`config.mk`:
```
export PLATFORM = asap7
export DESIGN_NAME = alu_op_sequencer
export DESIGN_NICKNAME = d
export VERILOG_FILES = /design/src/rtl/alu_op_sequencer.sv
export SDC_FILE = /design/constraint.sdc
export NUM_CORES = 1
export LEC_CHECK = 0
export ABC_AREA = 1
export BUFFER_PORTS_ARGS = -buffer_cell BUFx2_ASAP7_75t_R
export CAP_MARGIN = 20
export CORE_UTILIZATION = 45
export CORNER = TC
export CTS_CLUSTER_DIAMETER = 15
export CTS_CLUSTER_SIZE = 16
export DETAILED_ROUTE_END_ITERATION = 7
export GPL_ROUTABILITY_DRIVEN = 1
export PLACE_DENSITY = 0.73
export SLEW_MARGIN = 40
export SYNTH_ARGS = -nofsm -noshare
export SYNTH_HDL_FRONTEND = slang
export SYNTH_SLANG_ARGS = --single-unit
```
`constraint.sdc`:
```
# times in ps, capacitances in fF
create_clock -name clk -period 335 [get_ports clk]
set_input_delay 50.25 -clock clk [delete_from_list [all_inputs] [get_ports clk]]
set_output_delay 50.25 -clock clk [all_outputs]
set_load 2 [all_outputs]
```
`src/rtl/alu_op_sequencer.sv`:
```
// Issue stage for the 4-bit ALU: buffers commands in a FIFO, issues one at a time
// on registered operand lines, captures the ALU result and presents it on valid/ready.
module alu_op_sequencer #(
  parameter int DEPTH = 4,
  parameter int AW    = 2
) (
  input  logic       clk,
  input  logic       rst,
  input  logic       in_valid,
  output logic       in_ready,
  input  logic [3:0] in_a,
  input  logic [3:0] in_b,
  input  logic [2:0] in_ctrl,
  input  logic       in_use_acc,
  input  logic       acc_clr,
  output logic [3:0] alu_a,
  output logic [3:0] alu_b,
  output logic [2:0] alu_ctrl,
  input  logic [3:0] alu_res,
  input  logic       alu_car,
  input  logic       alu_of,
  output logic       out_valid,
  input  logic       out_ready,
  output logic [3:0] out_res,
  output logic       out_car,
  output logic       out_of,
  output logic [3:0] acc,
  output logic       busy
);

  typedef struct packed {
    logic       use_acc;
    logic [2:0] ctrl;
    logic [3:0] b;
    logic [3:0] a;
  } cmd_t;

  typedef enum logic {IDLE, EXEC} state_t;

  localparam logic [AW:0] FULL_COUNT = (AW+1)'(DEPTH);

  cmd_t          mem [DEPTH];
  cmd_t          head;
  logic [AW-1:0] wr_ptr;
  logic [AW-1:0] rd_ptr;
  logic [AW:0]   count;
  logic          full;
  logic          empty;
  logic          push;
  logic          pop;
  state_t        state;

  assign full     = (count == FULL_COUNT);
  assign empty    = (count == '0);
  assign in_ready = !full;
  assign push     = in_valid && !full;
  assign pop      = (state == IDLE) && !empty && (!out_valid || out_ready);
  assign head     = mem[rd_ptr];
  assign busy     = (state == EXEC) || !empty || out_valid;

  // NOTE: command storage has no reset; an entry is only ever read while count says it is valid.
  always_ff @(posedge clk) begin
    if (push) begin
      mem[wr_ptr] <= '{use_acc: in_use_acc, ctrl: in_ctrl, b: in_b, a: in_a};
    end
  end

  // Pointers wrap naturally because DEPTH is a power of two.
  always_ff @(posedge clk or posedge rst) begin
    if (rst) begin
      wr_ptr <= '0;
      rd_ptr <= '0;
      count  <= '0;
    end else begin
      if (push) wr_ptr <= wr_ptr + 1'b1;
      if (pop)  rd_ptr <= rd_ptr + 1'b1;
      case ({push, pop})
        2'b10:   count <= count + 1'b1;
        2'b01:   count <= count - 1'b1;
        default: count <= count;
      endcase
    end
  end

  // NOTE: non-blocking updates mean an issuing use_acc command reads acc as it was
  // before this edge, so a same-edge acc_clr cannot affect it.
  always_ff @(posedge clk or posedge rst) begin
    if (rst) begin
      state     <= IDLE;
      alu_a     <= '0;
      alu_b     <= '0;
      alu_ctrl  <= '0;
      out_valid <= 1'b0;
      out_res   <= '0;
      out_car   <= 1'b0;
      out_of    <= 1'b0;
      acc       <= '0;
    end else begin
      if (acc_clr)                acc       <= '0;
      if (out_valid && out_ready) out_valid <= 1'b0;
      case (state)
        IDLE: begin
          if (pop) begin
            alu_a    <= head.use_acc ? acc : head.a;
            alu_b    <= head.b;
            alu_ctrl <= head.ctrl;
            state    <= EXEC;
          end
        end
        EXEC: begin
          // A capture overrides the handshake clear; acc_clr overrides the acc update.
          out_res   <= alu_res;
          out_car   <= alu_car;
          out_of    <= alu_of;
          out_valid <= 1'b1;
          acc       <= acc_clr ? 4'd0 : alu_res;
          state     <= IDLE;
        end
        default: state <= IDLE;
      endcase
    end
  end

endmodule

```
==> flow_metrics.tcl, run 1 <==
set metrics [dict create \
    tns_ps 0 \
    outcome "complete, no violations" \
    ios 47 \
    dp_cells 547 \
    die_h_um 13.2 \
    start_util_pct 45.6 \
    postSynthCellCount 400 \
    hold_viol_final 0 \
    synth_top_area_share_pct 24.9 \
    p_leak_nw 43.6 \
    dr.pass1.iters 2 \
    synth_cell_type_count 26 \
    setup_viol 0 \
    routed_wirelength_um 863 \
    cts_htree_levels 3 \
    hp-class "input port to register" \
    hold_depth 2 \
    fin_crit_ps 296 \
    finalMaxSlewViolations 0 \
    area_delta_synth_final_pct 12.6 \
    cts.reportedPaths.clkPinSlew_ps 25 \
    async_flop_share_pct 38.5 \
    synth_ff_type "DFFHQNx1" \
    core_um2 123 \
    synth_area_per_cell_um2 0.140 \
    cp-start-kind "register" \
    ff2ff_setup_slack_ps 46 \
    vias 3411 \
    cts_buffers 9 \
    io_buffers 46 \
    cts_num_sinks 78 \
    grt_setup_unrepaired "no" \
    ys_seq_elements 78 \
    antenna_left 0 \
    whs_ps 3.51 \
    fillers 632 \
    crit_path_end_kind "primary output" \
    fin_crit_sh_pct 88.4 \
    max_slew_margin_pct 62.6 \
    drt-initial-drc-count 51 \
    syn_area_um2 56.1 \
    gr-total-overflow 0 \
    grt_pass1_vias 3223 \
    root_buffer "BUFx4" \
    drive_gt1_share_pct 26.1 \
    critical_path_class "register to primary output" \
    antenna_cells 0 \
    layout.nets 500 \
    required_ps 285 \
    viasPerCell 6.05 \
    cts_tree "built" \
    power.density_mw_per_mm2 24100 \
    worstPathArrival_ps 246 \
    row_count 41 \
    gp_congestion 0.525 \
    wire_per_inst_um 1.53 \
    cts_buffer_depth 2 \
    die-width_um 13.2 \
    fmax_mhz 3380 \
    fin_skew_ps 4.68 \
    maxCapViolCount 0 \
    hpwl_um 634 \
    insertion_delay_ps 63 \
    grt_pass1_wl_mm 1.49 \
    postCtsSetupBuffers 0 \
    drc 0 \
    grt_max_degree 31 \
    track_usage_pct 6.48 \
    dieArea_um2 173 \
    reg2reg_depth 6 \
    yosys_warnings 1 \
    fin_cells 564 \
    synth.area.top_cells "DFFHQNx1, DFFASRHQNx1, NOR2x1, AOI21x1, OA21x2" \
    yosys.area.top_type "DFFHQNx1" \
    seq_area_frac_synth_pct 45.2 \
    ir_worst_vdd_v 0.0121 \
    worstPathMaxFanout 14 \
    worstMarginPinSlew_ps 120 \
]
-- worst max-delay path, cell delays in order (launching register included) --
cell	delay, ps
DFFASRHQNx1	72
INVx1	20
BUFx3	36
OR3x1	34
BUFx2	22
-- logic make-up (layout without fill, tap and decap cells) --
group / after synthesis / after routing / share of synthesized area [%]
simple gates: 122 / 122 / 20.9
compound gates: 120 / 120 / 23.2
flops: 78 / 78 / 45.2
buf+inv: 74 / 127 / 9.14
xor+xnor: 5 / 5 / 1.43
other cells: 1 / 30 / 0.0779
-- final cells by class --
cell class	count	area (um2)	share of cell area, %
multi-input combinational	247	25.6	40.5
sequential	78	25.4	40.1
timing repair buffer	58	4.45	7.03
tap	82	2.39	3.78
inverter	53	2.33	3.69
clock buffer	14	1.63	2.58
tie	30	1.31	2.08
clock inverter	2	0.146	0.231
-- metal layers --
layer / wire (um) / track usage (%) / vias up
M1: - / - / 1391
M4: 51 / 1.82 / 22
M5: 26 / 2.24 / 0
M7: 0 / 0 / -
M6: 0 / 0 / 0
M2: 376 / 15.2 / 1866
M3: 408 / 12.6 / 132
-- where the power goes --
part	internal (mW)	switching, mW
logic	0.334	0.413
clock network	0.0893	0.0927
registers	0.496	0.0987
-- synthesized netlist by cell type (7+ instances only) --
library cell / n
BUFx2: 10
OAI21x1: 21
DFFHQNx1: 48
AOI21x1: 34
NAND2x2: 11
INVx1: 52
DFFASRHQNx1: 30
AND2x2: 7
NOR2x1: 68
OA21x2: 27
AO21x1: 28
BUFx6f: 7
NAND2x1: 26
-- what timing repair did --
action	CTS	global route
endpoints found under the hold margin	1	0
gates resized for setup	0	0
hold buffers	1	0
-- state kept, by name (all words and copies together), names as in the netlist, 3 cells and up --
signal / flops
out_res: 4
alu_a: 4
count: 3
acc: 4
alu_b: 4
mem: 48
alu_ctrl: 3
-- per-stage QoR --
step	utilization (%)	total power, mW	area, um2	worst slack (ps)
detailed placement	49.8	1.36	61.4	50.3
floorplan	-	1.28	57.4	57.6
CTS	51.3	1.54	63.2	37.0
finish	51.3	1.52	63.2	38.8
global placement	49.8	1.35	61.4	55.3
global route	51.3	1.59	63.2	29.0
-- worst paths after layout --
check | startpoint | end
hold / removal | alu_car | out_car$_DFFE_PP0P_
hold reg to reg | mem[2][1]$_DFFE_PP_ | mem[2][1]$_DFFE_PP_
min in group asynchronous | rst | out_car$_DFFE_PP0P_
setup reg to reg | count[1]$_DFFE_PP0P_ | mem[2][6]$_DFFE_PP_
max in group asynchronous | rst | acc[3]$_DFFE_PP0P_
setup / recovery | state$_DFF_PP0_ | busy
-- placed cells by master (no fill, tap or decap), types with 4 or more instances in the layout --
cell	synthesis	routed
NOR2x1	68	68
INVx1	52	52
BUFx2	10	48
DFFHQNx1	48	48
AOI21x1	34	34
DFFASRHQNx1	30	30
TIEHIx1	1	30
AO21x1	28	28
OA21x2	27	27
NAND2x1	26	26
OAI21x1	21	21
NAND2x2	11	11
BUFx3	0	10
BUFx4	0	9
AND2x2	7	7
AO22x1	4	4
NAND3x1	4	4
AOI22x1	4	4
XOR2x2	4	4
OR3x1	4	4
Note: power is estimated with default switching activity, not from simulation.
==> run 2, diff against run 1 <==
CORE_ASPECT_RATIO = 0.8   (was not set)
CORE_UTILIZATION = 50   (was 45)
PLACE_DENSITY = 0.78   (was 0.73)
SKIP_LAST_GASP = 1   (was not set)
==> flow_metrics.tcl, run 2 (synthesized netlist as in run 1, its figures left out) <==
set metrics [dict create \
    outcome "complete, no violations" \
    preCtsSetupSlack_ps 50.0 \
    largest_register_ffs 48 \
    worstReg2RegEnd "mem[0][0]$_DFFE_PP_" \
    final_util_pct 57.8 \
    grt_setup_unrepaired "no" \
    root_buffer "BUFx4" \
    row_count 34 \
    viasPerCell 6.16 \
    stdcell_area_um2 62.5 \
    hpwl_um 649 \
    fin_skew_ps 3.38 \
    worstPathMaxFanout 14 \
    grt_pass1_wl_mm 1.47 \
    r2r-start "count[0]$_DFFE_PP0P_" \
    ir_worst_vdd_v 0.00448 \
    whs_ps 4.98 \
    layout_common_cells "NOR2x1, INVx1, BUFx2" \
    finalPower_mw 1.50 \
    drc 0 \
    vias 3384 \
    drt-initial-drc-count 51 \
    tns_ps 0 \
    cts_buffer_depth 2 \
    io_buffers 46 \
    dp_cells 532 \
    top_register "mem" \
    antenna_left 0 \
    setup_slack_ps 38.2 \
    required_ps 285 \
    gp_congestion 0.526 \
    grt_max_degree 26 \
    m2_usage_pct 15.5 \
    insertion_delay_ps 62 \
    wire_per_inst_um 1.58 \
    layout.nets 499 \
    p_leak_nw 43.2 \
    hold_viol_final 0 \
    cp-endpoint "busy" \
    placed_cell_area_um2 60.9 \
    cts_tree "built" \
    grtUsagem3_pct 14.2 \
    ff2ff_setup_slack_ps 45 \
    grt_pass1_vias 3271 \
    fin_crit_sh_pct 88.6 \
    cts.reportedPaths.clkPinSlew_ps 25 \
    finalMaxSlewViolations 0 \
    hp-class "input port to register" \
    crit_path_end_kind "primary output" \
    routed_wirelength_um 865 \
    core_um2 108 \
    dieArea_um2 159 \
    drive_gt1_share_pct 26.0 \
    final_common_cell "NOR2x1" \
    power.density_mw_per_mm2 24100 \
    postCtsSetupBuffers 0 \
    area_delta_synth_final_pct 11.3 \
    max_slew_margin_pct 62.9 \
    fillers 560 \
    die-width_um 13.8 \
    fin_crit_ps 297 \
    cts_htree_levels 3 \
    track_usage_pct 7.10 \
    startpoint "state$_DFF_PP0_" \
    dr.pass1.iters 3 \
    ios 47 \
    antenna_cells 0 \
    grt_util_m4_pct 2.86 \
    reg2reg_depth 6 \
    fmax_mhz 3370 \
    fin_cells 549 \
    setup_viol 0 \
    cp-start-kind "register" \
    cts_buffers 9 \
    start_util_pct 51.9 \
    top_usage_layer "M2" \
    maxCapViolCount 0 \
    critical_path_class "register to primary output" \
    worstPathArrival_ps 247 \
    worstMarginPinSlew_ps 119 \
    die_h_um 11.5 \
    cts_num_sinks 78 \
    gr-total-overflow 0 \
]
==> run 2: cell types whose count changed in the layout (fill, tap and decap cells not counted), sizes merged <==
cell / previous run / this run
BUF: 72 / 69
INV: 55 / 57
==> run 2: power breakdown <==
group / switching (mW) / leakage [nW] / internal (mW)
registers: 0.102 / 16.0 / 0.496
clock network: 0.0941 / 1.65 / 0.0644
logic: 0.414 / 25.5 / 0.333
==> run 2: cell type report <==
class / instances / area [um2] / area share (%)
clock buffers: 12 / 1.18 / 1.89
clock inverters: 4 / 0.292 / 0.467
inverters: 53 / 2.33 / 3.73
multi-input cells: 247 / 25.6 / 41.0
flip-flops and latches: 78 / 25.4 / 40.6
well taps: 68 / 1.98 / 3.17
tie cells: 30 / 1.31 / 2.10
repair buffers: 57 / 4.42 / 7.07
==> run 2: worst min-delay path by stage <==
stage                        startpoint                      to  cells past startpoint  slack, ps
finish                       alu_res[3]  out_res[3]$_DFFE_PP0P_                      2          5
floorplan                     out_ready   out_valid$_DFFE_PP0P_                      1         50
CTS                          alu_res[3]  out_res[3]$_DFFE_PP0P_                      2          4
global placement    mem[2][7]$_DFFE_PP_     mem[2][7]$_DFFE_PP_                      1         52
global route                 alu_res[3]  out_res[3]$_DFFE_PP0P_                      2        0.6
detailed placement  mem[2][1]$_DFFE_PP_     mem[2][1]$_DFFE_PP_                      1         52
==> run 2: what timing repair did <==
item | 4_1_cts | 5_1_grt
hold buffers | 1 | 0
gates resized for setup | 0 | 0
endpoints found under the hold margin | 1 | 0
==> run 2: worst max-delay path: stages (launching register included) <==
cell         delay, ps
DFFASRHQNx1         72
INVx1               20
BUFx3               36
OR3x1               33
BUFx2               22
==> run 2: metal layers <==
layer  vias up  wire length (um)
M2        1820               339
M1        1389                 -
M7           -                 0
M3         136               429
M6           0                 0
M5           0                32
M4          39                64
==> run 3, diff against run 2 <==
CORE_ASPECT_RATIO = 0.9   (was 0.8)
==> flow_metrics.tcl, run 3 (synthesized netlist as in run 1, its figures left out) <==
set metrics [dict create \
    grt_pass1_vias 3261 \
    hpwl_um 632 \
    maxCapViolCount 0 \
    power.density_mw_per_mm2 24200 \
    reg2reg_depth 5 \
    grt_pass1_wl_mm 1.47 \
    cts.hold.buffers_added 1 \
    cts_buffer_depth 2 \
    drt-initial-drc-count 17 \
    whs_ps 5.13 \
    hold_depth 2 \
    slowest_delay_ps 72 \
    vias 3392 \
    setup_slack_ps 37.7 \
    worstPathMaxFanout 14 \
    comb_power_share_pct 48.8 \
    pwr-share-clk_pct 12.2 \
    root_buffer "BUFx4" \
    area_delta_synth_final_pct 12.4 \
    drc 0 \
    crit_chain "INVx1 > BUFx3 > OR3x1 > BUFx2" \
    fin_crit_ps 297 \
    finalPower_mw 1.53 \
    cts_tree "built" \
    die-width_um 13.2 \
    ir_worst_vdd_v 0.0111 \
    track_usage_pct 7.08 \
    gp_congestion 0.524 \
    outcome "complete, no violations" \
    wl_m3_um 429 \
    grt_max_degree 31 \
    sequentialPowerShare_pct 39.1 \
    drive_gt1_share_pct 26.4 \
    cp-start-kind "register" \
    wl_m4_um 59 \
    worstMarginPinSlew_ps 120 \
    max_slew_margin_pct 62.5 \
    fillers 585 \
    fin_cells 556 \
    timing.critical_path.buf_inv 3 \
    placed_cell_area_um2 61.2 \
    layout_common_cells "NOR2x1, INVx1, BUFx2, DFFHQNx1, AOI21x1" \
    cts_buffers 9 \
    post_cts_resized 0 \
    cts_htree_levels 3 \
    io_buffers 46 \
    cp.depth 4 \
    switchingPower_mw 0.604 \
    ff2ff_setup_slack_ps 52 \
    viasPerCell 6.10 \
    required_ps 285 \
    row_count 36 \
    sw_frac_of_total_pct 39.5 \
    fmax_mhz 3360 \
    stdcell_area_um2 63.1 \
    p_leak_nw 43.9 \
    power.internal_mw 0.924 \
    routed_wirelength_um 866 \
    ios 47 \
    fin_skew_ps 3.99 \
    hp-class "input port to register" \
    wire_per_inst_um 1.56 \
    m2_length_um 351 \
    crit_path_end_kind "primary output" \
    insertion_delay_ps 63 \
    start_util_pct 51.9 \
    layout.nets 502 \
    hold_viol_final 0 \
    critical_path_class "register to primary output" \
    crit_family "buffers and inverters" \
    largest_register_ffs 48 \
    antenna_left 0 \
    grt_setup_unrepaired "no" \
    preCtsSetupSlack_ps 56.7 \
    postCtsSetupBuffers 0 \
    final_common_cell "NOR2x1" \
    dp_cells 539 \
    worstPathArrival_ps 247 \
    finalMaxSlewViolations 0 \
    top_register "mem" \
    tns_ps 0 \
    dr.pass1.iters 3 \
    gr-total-overflow 0 \
    dieArea_um2 159 \
    setup_viol 0 \
    cts.reportedPaths.clkPinSlew_ps 24 \
    cts_num_sinks 78 \
    fin_crit_sh_pct 88.7 \
    final_util_pct 58.3 \
    die_h_um 12.1 \
    core_um2 108 \
    critPathSlowestCell "DFFASRHQNx1" \
    antenna_cells 0 \
]
## run 3: cell types whose count changed in the layout (fill, tap and decap cells not counted)
cell    delta
BUFx3      +5
BUFx10     +2
BUFx6f     -2
INVx3      -2
BUFx2      -1
BUFx4      +1
BUFx4f     -1
BUFx8      +1
## run 3: final timing paths
check / start / end
setup reg to reg: count[1]$_DFFE_PP0P_ / mem[3][9]$_DFFE_PP_
hold reg to reg: mem[2][7]$_DFFE_PP_ / mem[2][7]$_DFFE_PP_
max in group asynchronous: rst / alu_a[2]$_DFFE_PP0P_
min in group asynchronous: rst / alu_b[1]$_DFFE_PP0P_
hold / removal: alu_car / out_car$_DFFE_PP0P_
setup / recovery: state$_DFF_PP0_ / busy
## run 3: cell type report
cell class                      count  area (um2)  area share, %
Sequential cell                    78        25.4           40.2
Tie cell                           30        1.31           2.08
Inverter                           53        2.33           3.70
Multi-Input combinational cell    247        25.6           40.6
Clock buffer                       14        1.68           2.66
Timing Repair Buffer               60        4.56           7.23
Clock inverter                      2       0.146          0.231
Tap cell                           72        2.10           3.33
## run 3: layer usage
layer  share of wire [%]  GRT usage (%)
M6                     0              0
M4                   6.8           2.92
M2                    41           15.5
M5                   2.9           2.07
M3                    50           14.2
M7                     0              0
## run 3: power groups by stage
stage	clock, mW	sequential (mW)	combinational [mW]
floorplan	0	0.595	0.685
global placement	0	0.607	0.741
detailed placement	0	0.610	0.751
CTS	0.189	0.599	0.753
global route	0.196	0.607	0.790
finish	0.186	0.597	0.745
